===== config.mk =====
export PLATFORM = asap7
export DESIGN_NAME = fp8_e4m3_subtractor_seq
export DESIGN_NICKNAME = d
export VERILOG_FILES = /design/src/rtl/fp8_e4m3_subtractor_seq.sv
export SDC_FILE = /design/constraint.sdc
export NUM_CORES = 1
export LEC_CHECK = 0
export BUFFER_PORTS_ARGS = -buffer_cell BUFx2_ASAP7_75t_R
export CAP_MARGIN = 20
export CORE_AREA = 1 1 18.2 18.4
export CORNER = TC
export CTS_BUF_LIST = BUFx4_ASAP7_75t_R
export DETAILED_ROUTE_END_ITERATION = 12
export DIE_AREA = 0 0 19.2 19.4
export PLACE_DENSITY_LB_ADDON = 0.08
export SYNTH_ARGS = -nofsm -noshare
export SYNTH_HDL_FRONTEND = slang
export SYNTH_SLANG_ARGS = --single-unit

===== constraint.sdc =====
# times in ps, capacitances in fF
create_clock -name clk -period 505 [get_ports clk]
set_input_delay 25.25 -clock clk [delete_from_list [all_inputs] [get_ports clk]]
set_output_delay 25.25 -clock clk [all_outputs]
set_load 2 [all_outputs]

===== src/rtl/fp8_e4m3_subtractor_seq.sv =====
// Multi-cycle FP8 E4M3 subtractor: diff = a - b.
// Operands are expanded serially into 2^-9 fixed point, subtracted in one
// cycle, then the magnitude is normalized serially in the register that held
// the minuend, and rounded to nearest-even with saturation at +/-448.
module fp8_e4m3_subtractor_seq #(
  parameter logic [7:0] NAN_VALUE = 8'h7F,
  parameter logic [6:0] SAT_MAG   = 7'h7E
) (
  input  logic       clk,
  input  logic       rst,
  input  logic       in_valid,
  output logic       in_ready,
  input  logic [7:0] a,
  input  logic [7:0] b,
  output logic       out_valid,
  input  logic       out_ready,
  output logic [7:0] diff,
  output logic       out_nan,
  output logic       out_sat
);

  // 448 * 2^9: smallest magnitude that no longer fits below the saturation code
  localparam logic [18:0] SAT_THRESH = 19'd229376;

  typedef enum logic [2:0] {IDLE, EXPAND, SUB, NORM, ROUND, DONE} state_t;

  state_t      state, state_nxt;

  logic [18:0] acc;        // expanded |a| during EXPAND, |a - b| from SUB onwards
  logic [17:0] opb;        // expanded |b|
  logic [3:0]  cnt_a, cnt_b;
  logic        sign_a, sign_b, res_sign;
  logic [3:0]  exp_r;
  logic        sat_pend, zero_pend;
  logic [7:0]  diff_q;
  logic        nan_q, sat_q, valid_q;

  logic        a_nan, b_nan, accept, expand_done;
  logic        sat_hit, zero_hit, norm_hold, norm_exit, out_fire;

  assign a_nan       = (a[6:0] == 7'h7F);
  assign b_nan       = (b[6:0] == 7'h7F);
  assign in_ready    = (state == IDLE);
  assign accept      = in_valid && in_ready;
  // Both counts reach zero with this cycle's shift, so EXPAND never idles a cycle
  assign expand_done = (cnt_a <= 4'd1) && (cnt_b <= 4'd1);
  // Saturation is only judged before any normalization shift (E still 15)
  assign sat_hit     = (exp_r == 4'd15) && (acc >= SAT_THRESH);
  assign zero_hit    = (acc == 19'd0);
  // No shift is needed at all this cycle
  assign norm_hold   = sat_hit || zero_hit || acc[17] || (exp_r == 4'd1);
  // Leave once the shift taken this cycle lands the leading one or reaches E=1
  assign norm_exit   = norm_hold || acc[16] || (exp_r == 4'd2);
  assign out_fire    = valid_q && out_ready;

  assign out_valid = valid_q;
  assign diff      = diff_q;
  assign out_nan   = nan_q;
  assign out_sat   = sat_q;

  // Signed subtraction of the expanded operands (b's sign already inverted)
  logic [19:0] op_a_s, op_b_s, d_sum, d_neg;
  logic [18:0] d_mag;
  assign op_a_s = sign_a ? (20'd0 - {2'b00, acc[17:0]}) : {2'b00, acc[17:0]};
  assign op_b_s = sign_b ? (20'd0 - {2'b00, opb})       : {2'b00, opb};
  assign d_sum  = op_a_s + op_b_s;
  assign d_neg  = 20'd0 - d_sum;
  assign d_mag  = d_sum[19] ? d_neg[18:0] : d_sum[18:0];

  // Field extraction and round-to-nearest-even of the normalized magnitude
  logic [3:0] exp_f;
  logic       rnd_up, ovf;
  logic [7:0] rsum;
  assign exp_f  = acc[17] ? exp_r : 4'd0;
  assign rnd_up = acc[13] && ((|acc[12:0]) || acc[14]);
  // A mantissa carry ripples straight into the exponent field
  assign rsum   = {1'b0, exp_f, acc[16:14]} + {7'd0, rnd_up};
  assign ovf    = rsum[7] || (rsum[6:0] == 7'h7F);

  // State register
  always_ff @(posedge clk) begin
    if (rst) state <= IDLE;
    else     state <= state_nxt;
  end

  // Next-state logic
  always_comb begin
    // NOTE: a default on every path keeps this block free of inferred latches.
    state_nxt = state;
    case (state)
      IDLE:    if (accept) state_nxt = (a_nan || b_nan) ? DONE : EXPAND;
      EXPAND:  if (expand_done) state_nxt = SUB;
      SUB:     state_nxt = NORM;
      NORM:    if (norm_exit) state_nxt = ROUND;
      ROUND:   state_nxt = DONE;
      DONE:    if (out_fire) state_nxt = IDLE;
      default: state_nxt = IDLE;
    endcase
  end

  // Datapath and output registers
  always_ff @(posedge clk) begin
    // NOTE: every register here is reset (no RAM in this block) so that an
    // aborted operation leaves nothing behind for the next one.
    if (rst) begin
      acc       <= '0;
      opb       <= '0;
      cnt_a     <= '0;
      cnt_b     <= '0;
      sign_a    <= 1'b0;
      sign_b    <= 1'b0;
      res_sign  <= 1'b0;
      exp_r     <= '0;
      sat_pend  <= 1'b0;
      zero_pend <= 1'b0;
      diff_q    <= 8'h00;
      nan_q     <= 1'b0;
      sat_q     <= 1'b0;
      valid_q   <= 1'b0;
    end else begin
      // NOTE: non-blocking assignments so every register samples pre-edge values.
      case (state)
        IDLE: begin
          valid_q <= 1'b0;
          if (accept) begin
            sat_q  <= 1'b0;
            sign_a <= a[7];
            sign_b <= ~b[7];
            acc    <= {15'd0, (a[6:3] != 4'd0), a[2:0]};
            opb    <= {14'd0, (b[6:3] != 4'd0), b[2:0]};
            cnt_a  <= (a[6:3] == 4'd0) ? 4'd0 : a[6:3] - 4'd1;
            cnt_b  <= (b[6:3] == 4'd0) ? 4'd0 : b[6:3] - 4'd1;
            if (a_nan || b_nan) begin
              diff_q <= NAN_VALUE;
              nan_q  <= 1'b1;
            end else begin
              nan_q  <= 1'b0;
            end
          end
        end
        EXPAND: begin
          if (cnt_a != 4'd0) begin
            acc   <= acc << 1;
            cnt_a <= cnt_a - 4'd1;
          end
          if (cnt_b != 4'd0) begin
            opb   <= opb << 1;
            cnt_b <= cnt_b - 4'd1;
          end
        end
        SUB: begin
          res_sign <= d_sum[19];
          acc      <= d_mag;
          exp_r    <= 4'd15;
        end
        NORM: begin
          sat_pend  <= sat_hit;
          zero_pend <= zero_hit;
          if (!norm_hold) begin
            acc   <= acc << 1;
            exp_r <= exp_r - 4'd1;
          end
        end
        ROUND: begin
          if (zero_pend) begin
            diff_q <= 8'h00;
            sat_q  <= 1'b0;
          end else if (sat_pend || ovf) begin
            diff_q <= {res_sign, SAT_MAG};
            sat_q  <= 1'b1;
          end else begin
            diff_q <= {res_sign, rsum[6:0]};
            sat_q  <= 1'b0;
          end
        end
        DONE: begin
          if (!valid_q)      valid_q <= 1'b1;
          else if (out_ready) valid_q <= 1'b0;
        end
        default: valid_q <= 1'b0;
      endcase
    end
  end

endmodule


== Yosys cells after proc, flatten, opt, wreduce, memory -nomap -nowiden ==
Index checks and enable logic that the tools add are counted.
Word-level totals
  bits of input ports: 20
  output and inout bits: 12
  word-level logic and storage cells: 124
  flip-flop bits (word level): 68
Operators by class
  $add $sub $neg: 10
  bitwise logic cells: 1
  muxes and demuxes: 40
  equal/unequal tests: 19
  reduce and logical (&&, ||, !) cells: 36
  magnitude comparators: 3
Operator list (count)
  $mux 19: 4
  $pmux 19 s4: 1
  $mux 20: 2
  $sub 1x18->19 const A: 2
  $mux 18: 2
  $pmux 18 s2: 1
  $mux 4: 8
  $mux 8: 3
  $pmux 4 s2: 3
  $eq 7x7->1 const B: 3
  $add 20x20->20: 1
  $reduce_bool 4->1: 5
  $sub 4x1->4 const B: 5
  $ge 19x18->1 const B: 1
  $logic_not 19->1: 1
  $sub 1x19->19 const A: 1
  $pmux 3 s6: 1
  $pmux 8 s2: 1
  $mux 3: 5
  $reduce_or 13->1: 1
  $ne 2x2->1 const B: 6
  $logic_or 1x1->1: 9
  $reduce_and 3->1: 3
  $add 7x1->8: 1
  other kinds (19): 39

== Logic depth before layout (Yosys ltp) ==
Gate-level depths: netlist of the first run.
  depth after elaboration: 10
  gate-level depth with buffers: 16
  gate-level depth less buffers: 14

== Least setup slack after synthesis of the first run ==
No wires, ideal clock.
  path type: reg2reg
  start: register acc[2]
  end: register acc[18]
  buffers on the path: 1
  setup time: 20.3 ps
  clock period less this slack: 572.6 ps
  stages on the path, launching flop included: 15
  data required time: 484.7 ps
  arrival: 552.3 ps
  slack: -67.6 ps
  cells stage by stage: DFFHQNx1 AND4x2 BUFx6f AO31x2 XNOR2x2 XOR2x2 OA211x2 AO221x1 AO21x1 AO21x1 FAx1 NAND2x1 OA31x2 OA211x2 AO221x2
On the way
  word-level cells in the longest chain between the ends: 7
  elaborated cells on any way between the ends: 14
  those cells by class: 3 x add/sub; 1 x order compare; 1 x eq/ne; 3 x mux; 6 x reduce/logical
RTL lines
  start: declaration: line 29  | logic [18:0] acc;
  start signal: assignment: line 129  | acc <= {15'd0, (a[6:3] != 4'd0), a[2:0]};
  start signal: assignment: line 143  | acc <= acc << 1;
  start signal: assignment: line 153  | acc <= d_mag;
  parallel branches: the longest is 7 deep, another holds $add 20x20->20
Parallel ways; which one is timed is not known.
A chain may end at the register's enable or synchronous reset.

== Final worst setup path of the first run ==
  start: register acc[1]
  end: register acc[18]
Same word-level chain as after synthesis.

==> impl_results.md, run 1 <==
- H-tree levels: 3
- CTS tree: done
- M3 Routed Length: 1310 um
- GRT Total Usage: 0.0831
- Initial DRC count: 174
- Num ports: 32
- LEAKAGE: 122 nW
- Period utilisation layout: 1.08
- Mapped cell area: 102 um^2
- Hold violation count in the final report: 0
- WP data arrival: 607 ps
- Fin crit period: 546 ps
- Run status: finished with violations
- Longest Clk Path Bufs: 2
- Clock sinks: 68
- Peak VDD IR: 0.00357 V
- Die Y: 19.4 um
- Violated checks: setup timing
- Commonest non-fill, non-tap cell in the layout: BUFx3
- Avg Inst Size Synth: 0.123 um^2
- Dpl ws: -60.4 ps
- Final net count: 1032
- Vias in the first global route: 7879
- Register area share after synthesis: 0.194
- Share of layout cells above drive strength 1: 0.489
- Cells after Synth: 830
- GRT Residual Overflow: 0
- Power per cell area: 16300 nW/um^2
- First-pass GRT wire length: 4000 um
- DIE AREA: 372 um^2
- RSZ-0062 raised after global routing: true
- Dpl cells: 1103
- Top_reg_cell synth: DFFHQNx1
- Placer Congestion: 0.584
- Finished Cell Area: 124 um^2
- Area Overhead vs Synth: 21.3%
- Achievable frequency: 1830 MHz
- Final slew viol count: 0
- Synth async-reset ratio: 0
- DRT antenna net count: 0
- Clock root buffer: BUFx4
- Antenna diode count: 0
- Drt pass-1 iters: 4
- Setup tns final: -358 ps
- Worst hold path type: input port to flop
- Crit path capture type: flop
- Ys Warns: 1
- DR vias: 8598
- Die width: 19.2 um
- Maxcap violations: 0
- Startpoint Class: flop
- Max FO, Critical Path: 7
- M4 wire length: 114 um
- Detailed-route DRC error count: 0
- Final setup viols: 18
- Yosys cell types: 51
- Wire length per cell: 2.26 um
- Yosys reg bits: 68
- Hold WS: 4.46 ps
- Worst path required time: 565 ps
- Mapped Nets: 852
- Placed inst area: 119 um^2
- Pin count of the biggest net entering global routing: 43
- Total CTS buffers: 9
- Final non-filler cell total: 1143
- Core Rows: 64
- M2 WL: 1110 um
- DRT Wirelength: 2580 um
- Port bufs: 31
- Core area: 297 um^2
- Clk_skew: 6.10 ps
- Total power: 2.02 mW
- Clock latency on the worst-skew pair: 66 ps
- Hpwl dp: 2020 um
- Most frequent cells in the layout: BUFx3, AO21x1, DFFHQNx1
- Clock transition at path regs: 28 ps
- Filler Cells Inserted: 1541
- Worst slew pin tran: 204 ps
- DR vias/cell: 7.52
- Setup CP Type: flop to flop
- Slew HR: 0.361
- Fin worst setup slack: -41.3 ps
- Post-route core utilization: 0.417
- Initial Util: 0.344
## synthesized netlist by cell type, drive strengths merged (18+ instances only)
master	count	area, um^2
AND4	29	3.02
AND2	36	3.15
AND3	38	3.44
AO221	18	2.64
OA21	41	4.18
OR3	46	4.02
INV	54	2.36
NOR2	44	3.85
NAND2	42	3.67
AOI21	26	3.03
AO21	70	6.12
XOR2	27	4.34
OA211	30	3.50
OR2	27	2.39
XNOR2	39	6.28
OAI21	24	2.80
BUF	56	4.69
DFFHQN	68	19.8
## report_power, final
group | total, mW | internal (mW) | switching (mW)
Sequential | 0.294 | 0.238 | 0.0563
Clock | 0.109 | 0.0391 | 0.0703
Combinational | 1.62 | 0.859 | 0.757
## path summary, 6_finish.rpt
path / cells past startpoint / from / slack (ps) / to
setup reg to reg: 13 / acc[1] / -41 / acc[18]
hold reg to reg: 2 / cnt_b[3] / 70 / cnt_b[3]
setup / recovery: 13 / acc[1] / -41 / acc[18]
hold / removal: 3 / a[7] / 4 / sign_a
## kinds of logic after synthesis
kind of cell               share of synthesized area
xor gates and xnor gates                       0.104
DFF                                            0.194
AOI/OAI and AO/OA                              0.328
buffers and inverters                         0.0692
and+or+nand+nor                                0.293
adders and majority gates                     0.0117
## registers in the layout, summed over array words and instances (netlist names)
| signal | cells |
|---|---|
| out_valid | 1 |
| diff | 8 |
| exp_r | 4 |
| sign_a | 1 |
| sign_b | 1 |
| sat_pend | 1 |
| out_nan | 1 |
| out_sat | 1 |
| acc | 19 |
| cnt_b | 4 |
| zero_pend | 1 |
| cnt_a | 4 |
| state | 3 |
| res_sign | 1 |
| opb | 18 |
## critical path, cell delays in order (launching register included)
cell and delay, ps:
DFFHQNx2 72, BUFx3 29, AO21x1 22, XOR2x2 36, OA211x2 49, OR4x1 44, AO221x1 42, AO31x2 32
AO211x2 26, OR5x1 47, OR5x1 46, OA31x2 28, OA211x2 32, AO221x2 36
## what timing repair did
action                                  4_1_cts  5_1_grt
gates resized for setup                       7        9
pin swaps                                    22       38
hold buffers                                  5        0
hold endpoints to repair                      5        0
endpoints found under the setup margin       19       19
cloned                                        1        0
setup buffers                                10        9
## cell type report
cell class | instances | area (um^2) | area share
multi-input cells | 652 | 75.7 | 0.612
clock buffers | 9 | 0.919 | 0.00742
clock inverters | 7 | 0.816 | 0.00660
flip-flops and latches | 68 | 19.8 | 0.160
well taps | 128 | 3.73 | 0.0302
repair buffers | 225 | 20.3 | 0.164
inverters | 54 | 2.36 | 0.0191
## layer usage
layer | up-vias | global-route usage | part of all wire
M7 | - | 0 | 0
M6 | 0 | 0 | 0
M5 | 0 | 0.0124 | 0.015
M4 | 34 | 0.0130 | 0.044
M3 | 314 | 0.175 | 0.51
M2 | 4850 | 0.199 | 0.43
M1 | 3400 | - | -
No activity file was read; power rests on OpenSTA's default activity.
==> run 2: changes to the inputs <==
--- a/config.mk
+++ b/config.mk
@@ -7,11 +7,14 @@
 export LEC_CHECK = 0
 export BUFFER_PORTS_ARGS = -buffer_cell BUFx2_ASAP7_75t_R
 export CAP_MARGIN = 20
+export CELL_PAD_IN_SITES_DETAIL_PLACEMENT = 0
+export CELL_PAD_IN_SITES_GLOBAL_PLACEMENT = 1
 export CORE_AREA = 1 1 18.2 18.4
 export CORNER = TC
 export CTS_BUF_LIST = BUFx4_ASAP7_75t_R
 export DETAILED_ROUTE_END_ITERATION = 12
 export DIE_AREA = 0 0 19.2 19.4
+export MAX_ROUTING_LAYER = M5
 export PLACE_DENSITY_LB_ADDON = 0.08
 export SYNTH_ARGS = -nofsm -noshare
 export SYNTH_HDL_FRONTEND = slang
==> run 2 against run 1 <==
  * The flow still finishes with violations (setup timing)
  * Clock power barely moved
  * Sequential share of layout area is essentially flat
  * Clock skew is 0.42 ps lower
  * Combinational power about the same
  * First-iteration DRC count decreased by 2.3%
  * Utilization decreased by 0.064 points
  * Clock-buffer cell count unchanged
  * Maximum frequency about the same
  * Largest cell class unchanged
==> impl_results.md, run 2 (synthesis gave the netlist of run 1 again) <==
- Run status: finished with violations (unchanged)
- Violated checks: setup timing (unchanged)
- LEAKAGE: 122 nW (about the same)
- H-tree levels: 3 (unchanged)
- Worst path required time: 566 ps (was 565 ps)
- CP Cell Sequence: AND4x2 -> BUFx6f -> AO21x1 -> XOR2x2 -> XOR2x2 -> BUFx6f -> AND4x1 -> AO31x2 -> BUFx3 -> NOR2x1 -> OR5x1 -> OR5x1 -> OA31x2 -> OA211x2 -> AO221x2 (was BUFx3 -> AO21x1 -> XOR2x2 -> OA211x2 -> OR4x1 -> AO221x1 -> AO31x2 -> AO211x2 -> OR5x1 -> OR5x1 -> OA31x2 -> OA211x2 -> AO221x2)
- Maxcap violations: 0 (unchanged)
- Fin worst setup slack: -40.8 ps (was -41.3 ps)
- Max reg flops: 19 (unchanged)
- Filler Cells Inserted: 1536 (was 1541)
- Total power: 2.03 mW (was 2.02 mW)
- Most frequent cells in the layout: BUFx3, AO21x1, DFFHQNx1 (unchanged)
- Share of layout cells above drive strength 1: 0.490 (was 0.489)
- Hpwl dp: 2040 um (was 2020 um)
- DRT antenna net count: 0 (unchanged)
- Port bufs: 31 (unchanged)
- Worst flop-to-flop path startpoint: acc[1] (unchanged)
- DIE AREA: 372 um^2 (unchanged)
- Worst Reg-to-Reg Cells: 15 (was 13)
- GRT Total Usage: 0.109 (was 0.0831)
- Die width: 19.2 um (unchanged)
- Final setup viols: 18 (unchanged)
- Setup CP Type: flop to flop (unchanged)
- Num ports: 32 (unchanged)
- Worst r2r dst: acc[18] (unchanged)
- Worst setup path startpoint: acc[1] (unchanged)
- CTS tree: done (unchanged)
- Vias in the first global route: 7995 (was 7879)
- DR vias/cell: 7.41 (was 7.52)
- Hold WS: 5.09 ps (was 4.46 ps)
- Hold violation count in the final report: 0 (unchanged)
- RSZ-0062 raised after global routing: true (unchanged)
- Worst hold path type: input port to flop (unchanged)
- Register area: 19.8 um^2 (about the same)
- Power per cell area: 16400 nW/um^2 (was 16300 nW/um^2)
- DRT Wirelength: 2560 um (was 2580 um)
- Achievable frequency: 1830 MHz (about the same)
- Period utilisation layout: 1.08 (about the same)
- Detailed-route DRC error count: 0 (unchanged)
- Worst slew pin tran: 183 ps (was 204 ps)
- Clock root buffer: BUFx4 (unchanged)
- Reg2Reg Setup Slack: -41 ps (about the same)
- Clock transition at path regs: 26 ps (was 28 ps)
- Commonest non-fill, non-tap cell in the layout: BUFx3 (unchanged)
- Startpoint Class: flop (unchanged)
- Multi-input logic area: 75.8 um^2 (was 75.7 um^2)
- DR vias: 8461 (was 8598)
- Final slew viol count: 0 (unchanged)
- Total CTS buffers: 9 (unchanged)
- Die Y: 19.4 um (unchanged)
- Slew HR: 0.429 (was 0.361)
- Crit path to: acc[18] (unchanged)
- Core Rows: 64 (unchanged)
- GRT Residual Overflow: 0 (unchanged)
- Antenna diode count: 0 (unchanged)
- Crit path capture type: flop (unchanged)
- Initial DRC count: 170 (was 174)
- Max FO, Critical Path: 5 (was 7)
- Peak VDD IR: 0.00377 V (was 0.00357 V)
- Clk_skew: 5.67 ps (was 6.10 ps)
- Wire length per cell: 2.24 um (was 2.26 um)
- Critical path's slowest cell: DFFHQNx1 (was DFFHQNx2)
- Biggest register: acc (unchanged)
- Clock latency on the worst-skew pair: 66 ps (about the same)
- Final net count: 1031 (was 1032)
- Pin count of the biggest net entering global routing: 43 (unchanged)
- Longest Clk Path Bufs: 2 (unchanged)
- Area Overhead vs Synth: 21.1% (was 21.3%)
- Drt pass-1 iters: 4 (unchanged)
- Clock sinks: 68 (unchanged)
- First-pass GRT wire length: 4020 um (was 4000 um)
- WP data arrival: 607 ps (about the same)
- Initial Util: 0.344 (unchanged)
- Placer Congestion: 0.626 (was 0.584)
- Fin crit period: 546 ps (about the same)
- Critical Path Max Stage Delay: 71 ps (was 72 ps)
- Core area: 297 um^2 (unchanged)
-- run 2: critical path: cells and delay by family (launching register included) --
family / cells / cell delay [ps]
buf+inv: 3 / 68
simple gates: 5 / 185
xor+xnor: 2 / 67
flops: 1 / 71
compound gates: 5 / 147
-- run 2: worst min-delay path by stage --
stage / start / end / cells after the start
2_1_floorplan: a[7] / sign_a / 1
3_3_place_gp: a[7] / sign_a / 2
3_5_place_dp: a[7] / sign_a / 2
4_1_cts: a[7] / sign_a / 3
5_1_grt: b[2] / opb[2] / 4
6_report: b[1] / opb[1] / 4
-- run 2: where the power goes --
part           switching [mW]  internal, mW
combinational           0.753         0.868
sequential             0.0569         0.238
clock                  0.0707        0.0389
total                   0.880          1.15
-- run 2: repair_timing --
item,CTS,global route
gates cloned,0,1
gates resized for setup,8,11
setup endpoints to repair,19,19
hold buffers,6,1
pin swaps,20,32
endpoints found under the hold margin,6,1
setup buffers,8,6
-- run 2: per-layer routing --
layer	wire, um	track usage
M6	0	-
M5	38	0.0140
M3	1300	0.177
M2	1110	0.195
M7	0	-
M4	109	0.0161
-- run 2: layout make-up --
type,count,area share
well taps,128,0.0302
clock buffers,9,0.00744
repair buffers,223,0.163
clock inverters,7,0.00661
flip-flops and latches,68,0.161
inverters,54,0.0191
multi-input cells,653,0.613
-- run 2: metrics by stage --
step,instance area (um^2),util,setup WS (ps),instances,setup TNS [ps]
2_1_floorplan,102,-,-64.5,830,-164
3_3_place_gp,119,0.401,-48.5,1104,-570
3_5_place_dp,119,0.401,-55.5,1104,-624
4_1_cts,122,0.412,-43.7,1134,-381
5_1_grt,124,0.416,-53.1,1142,-643
6_report,124,0.416,-40.8,1142,-387
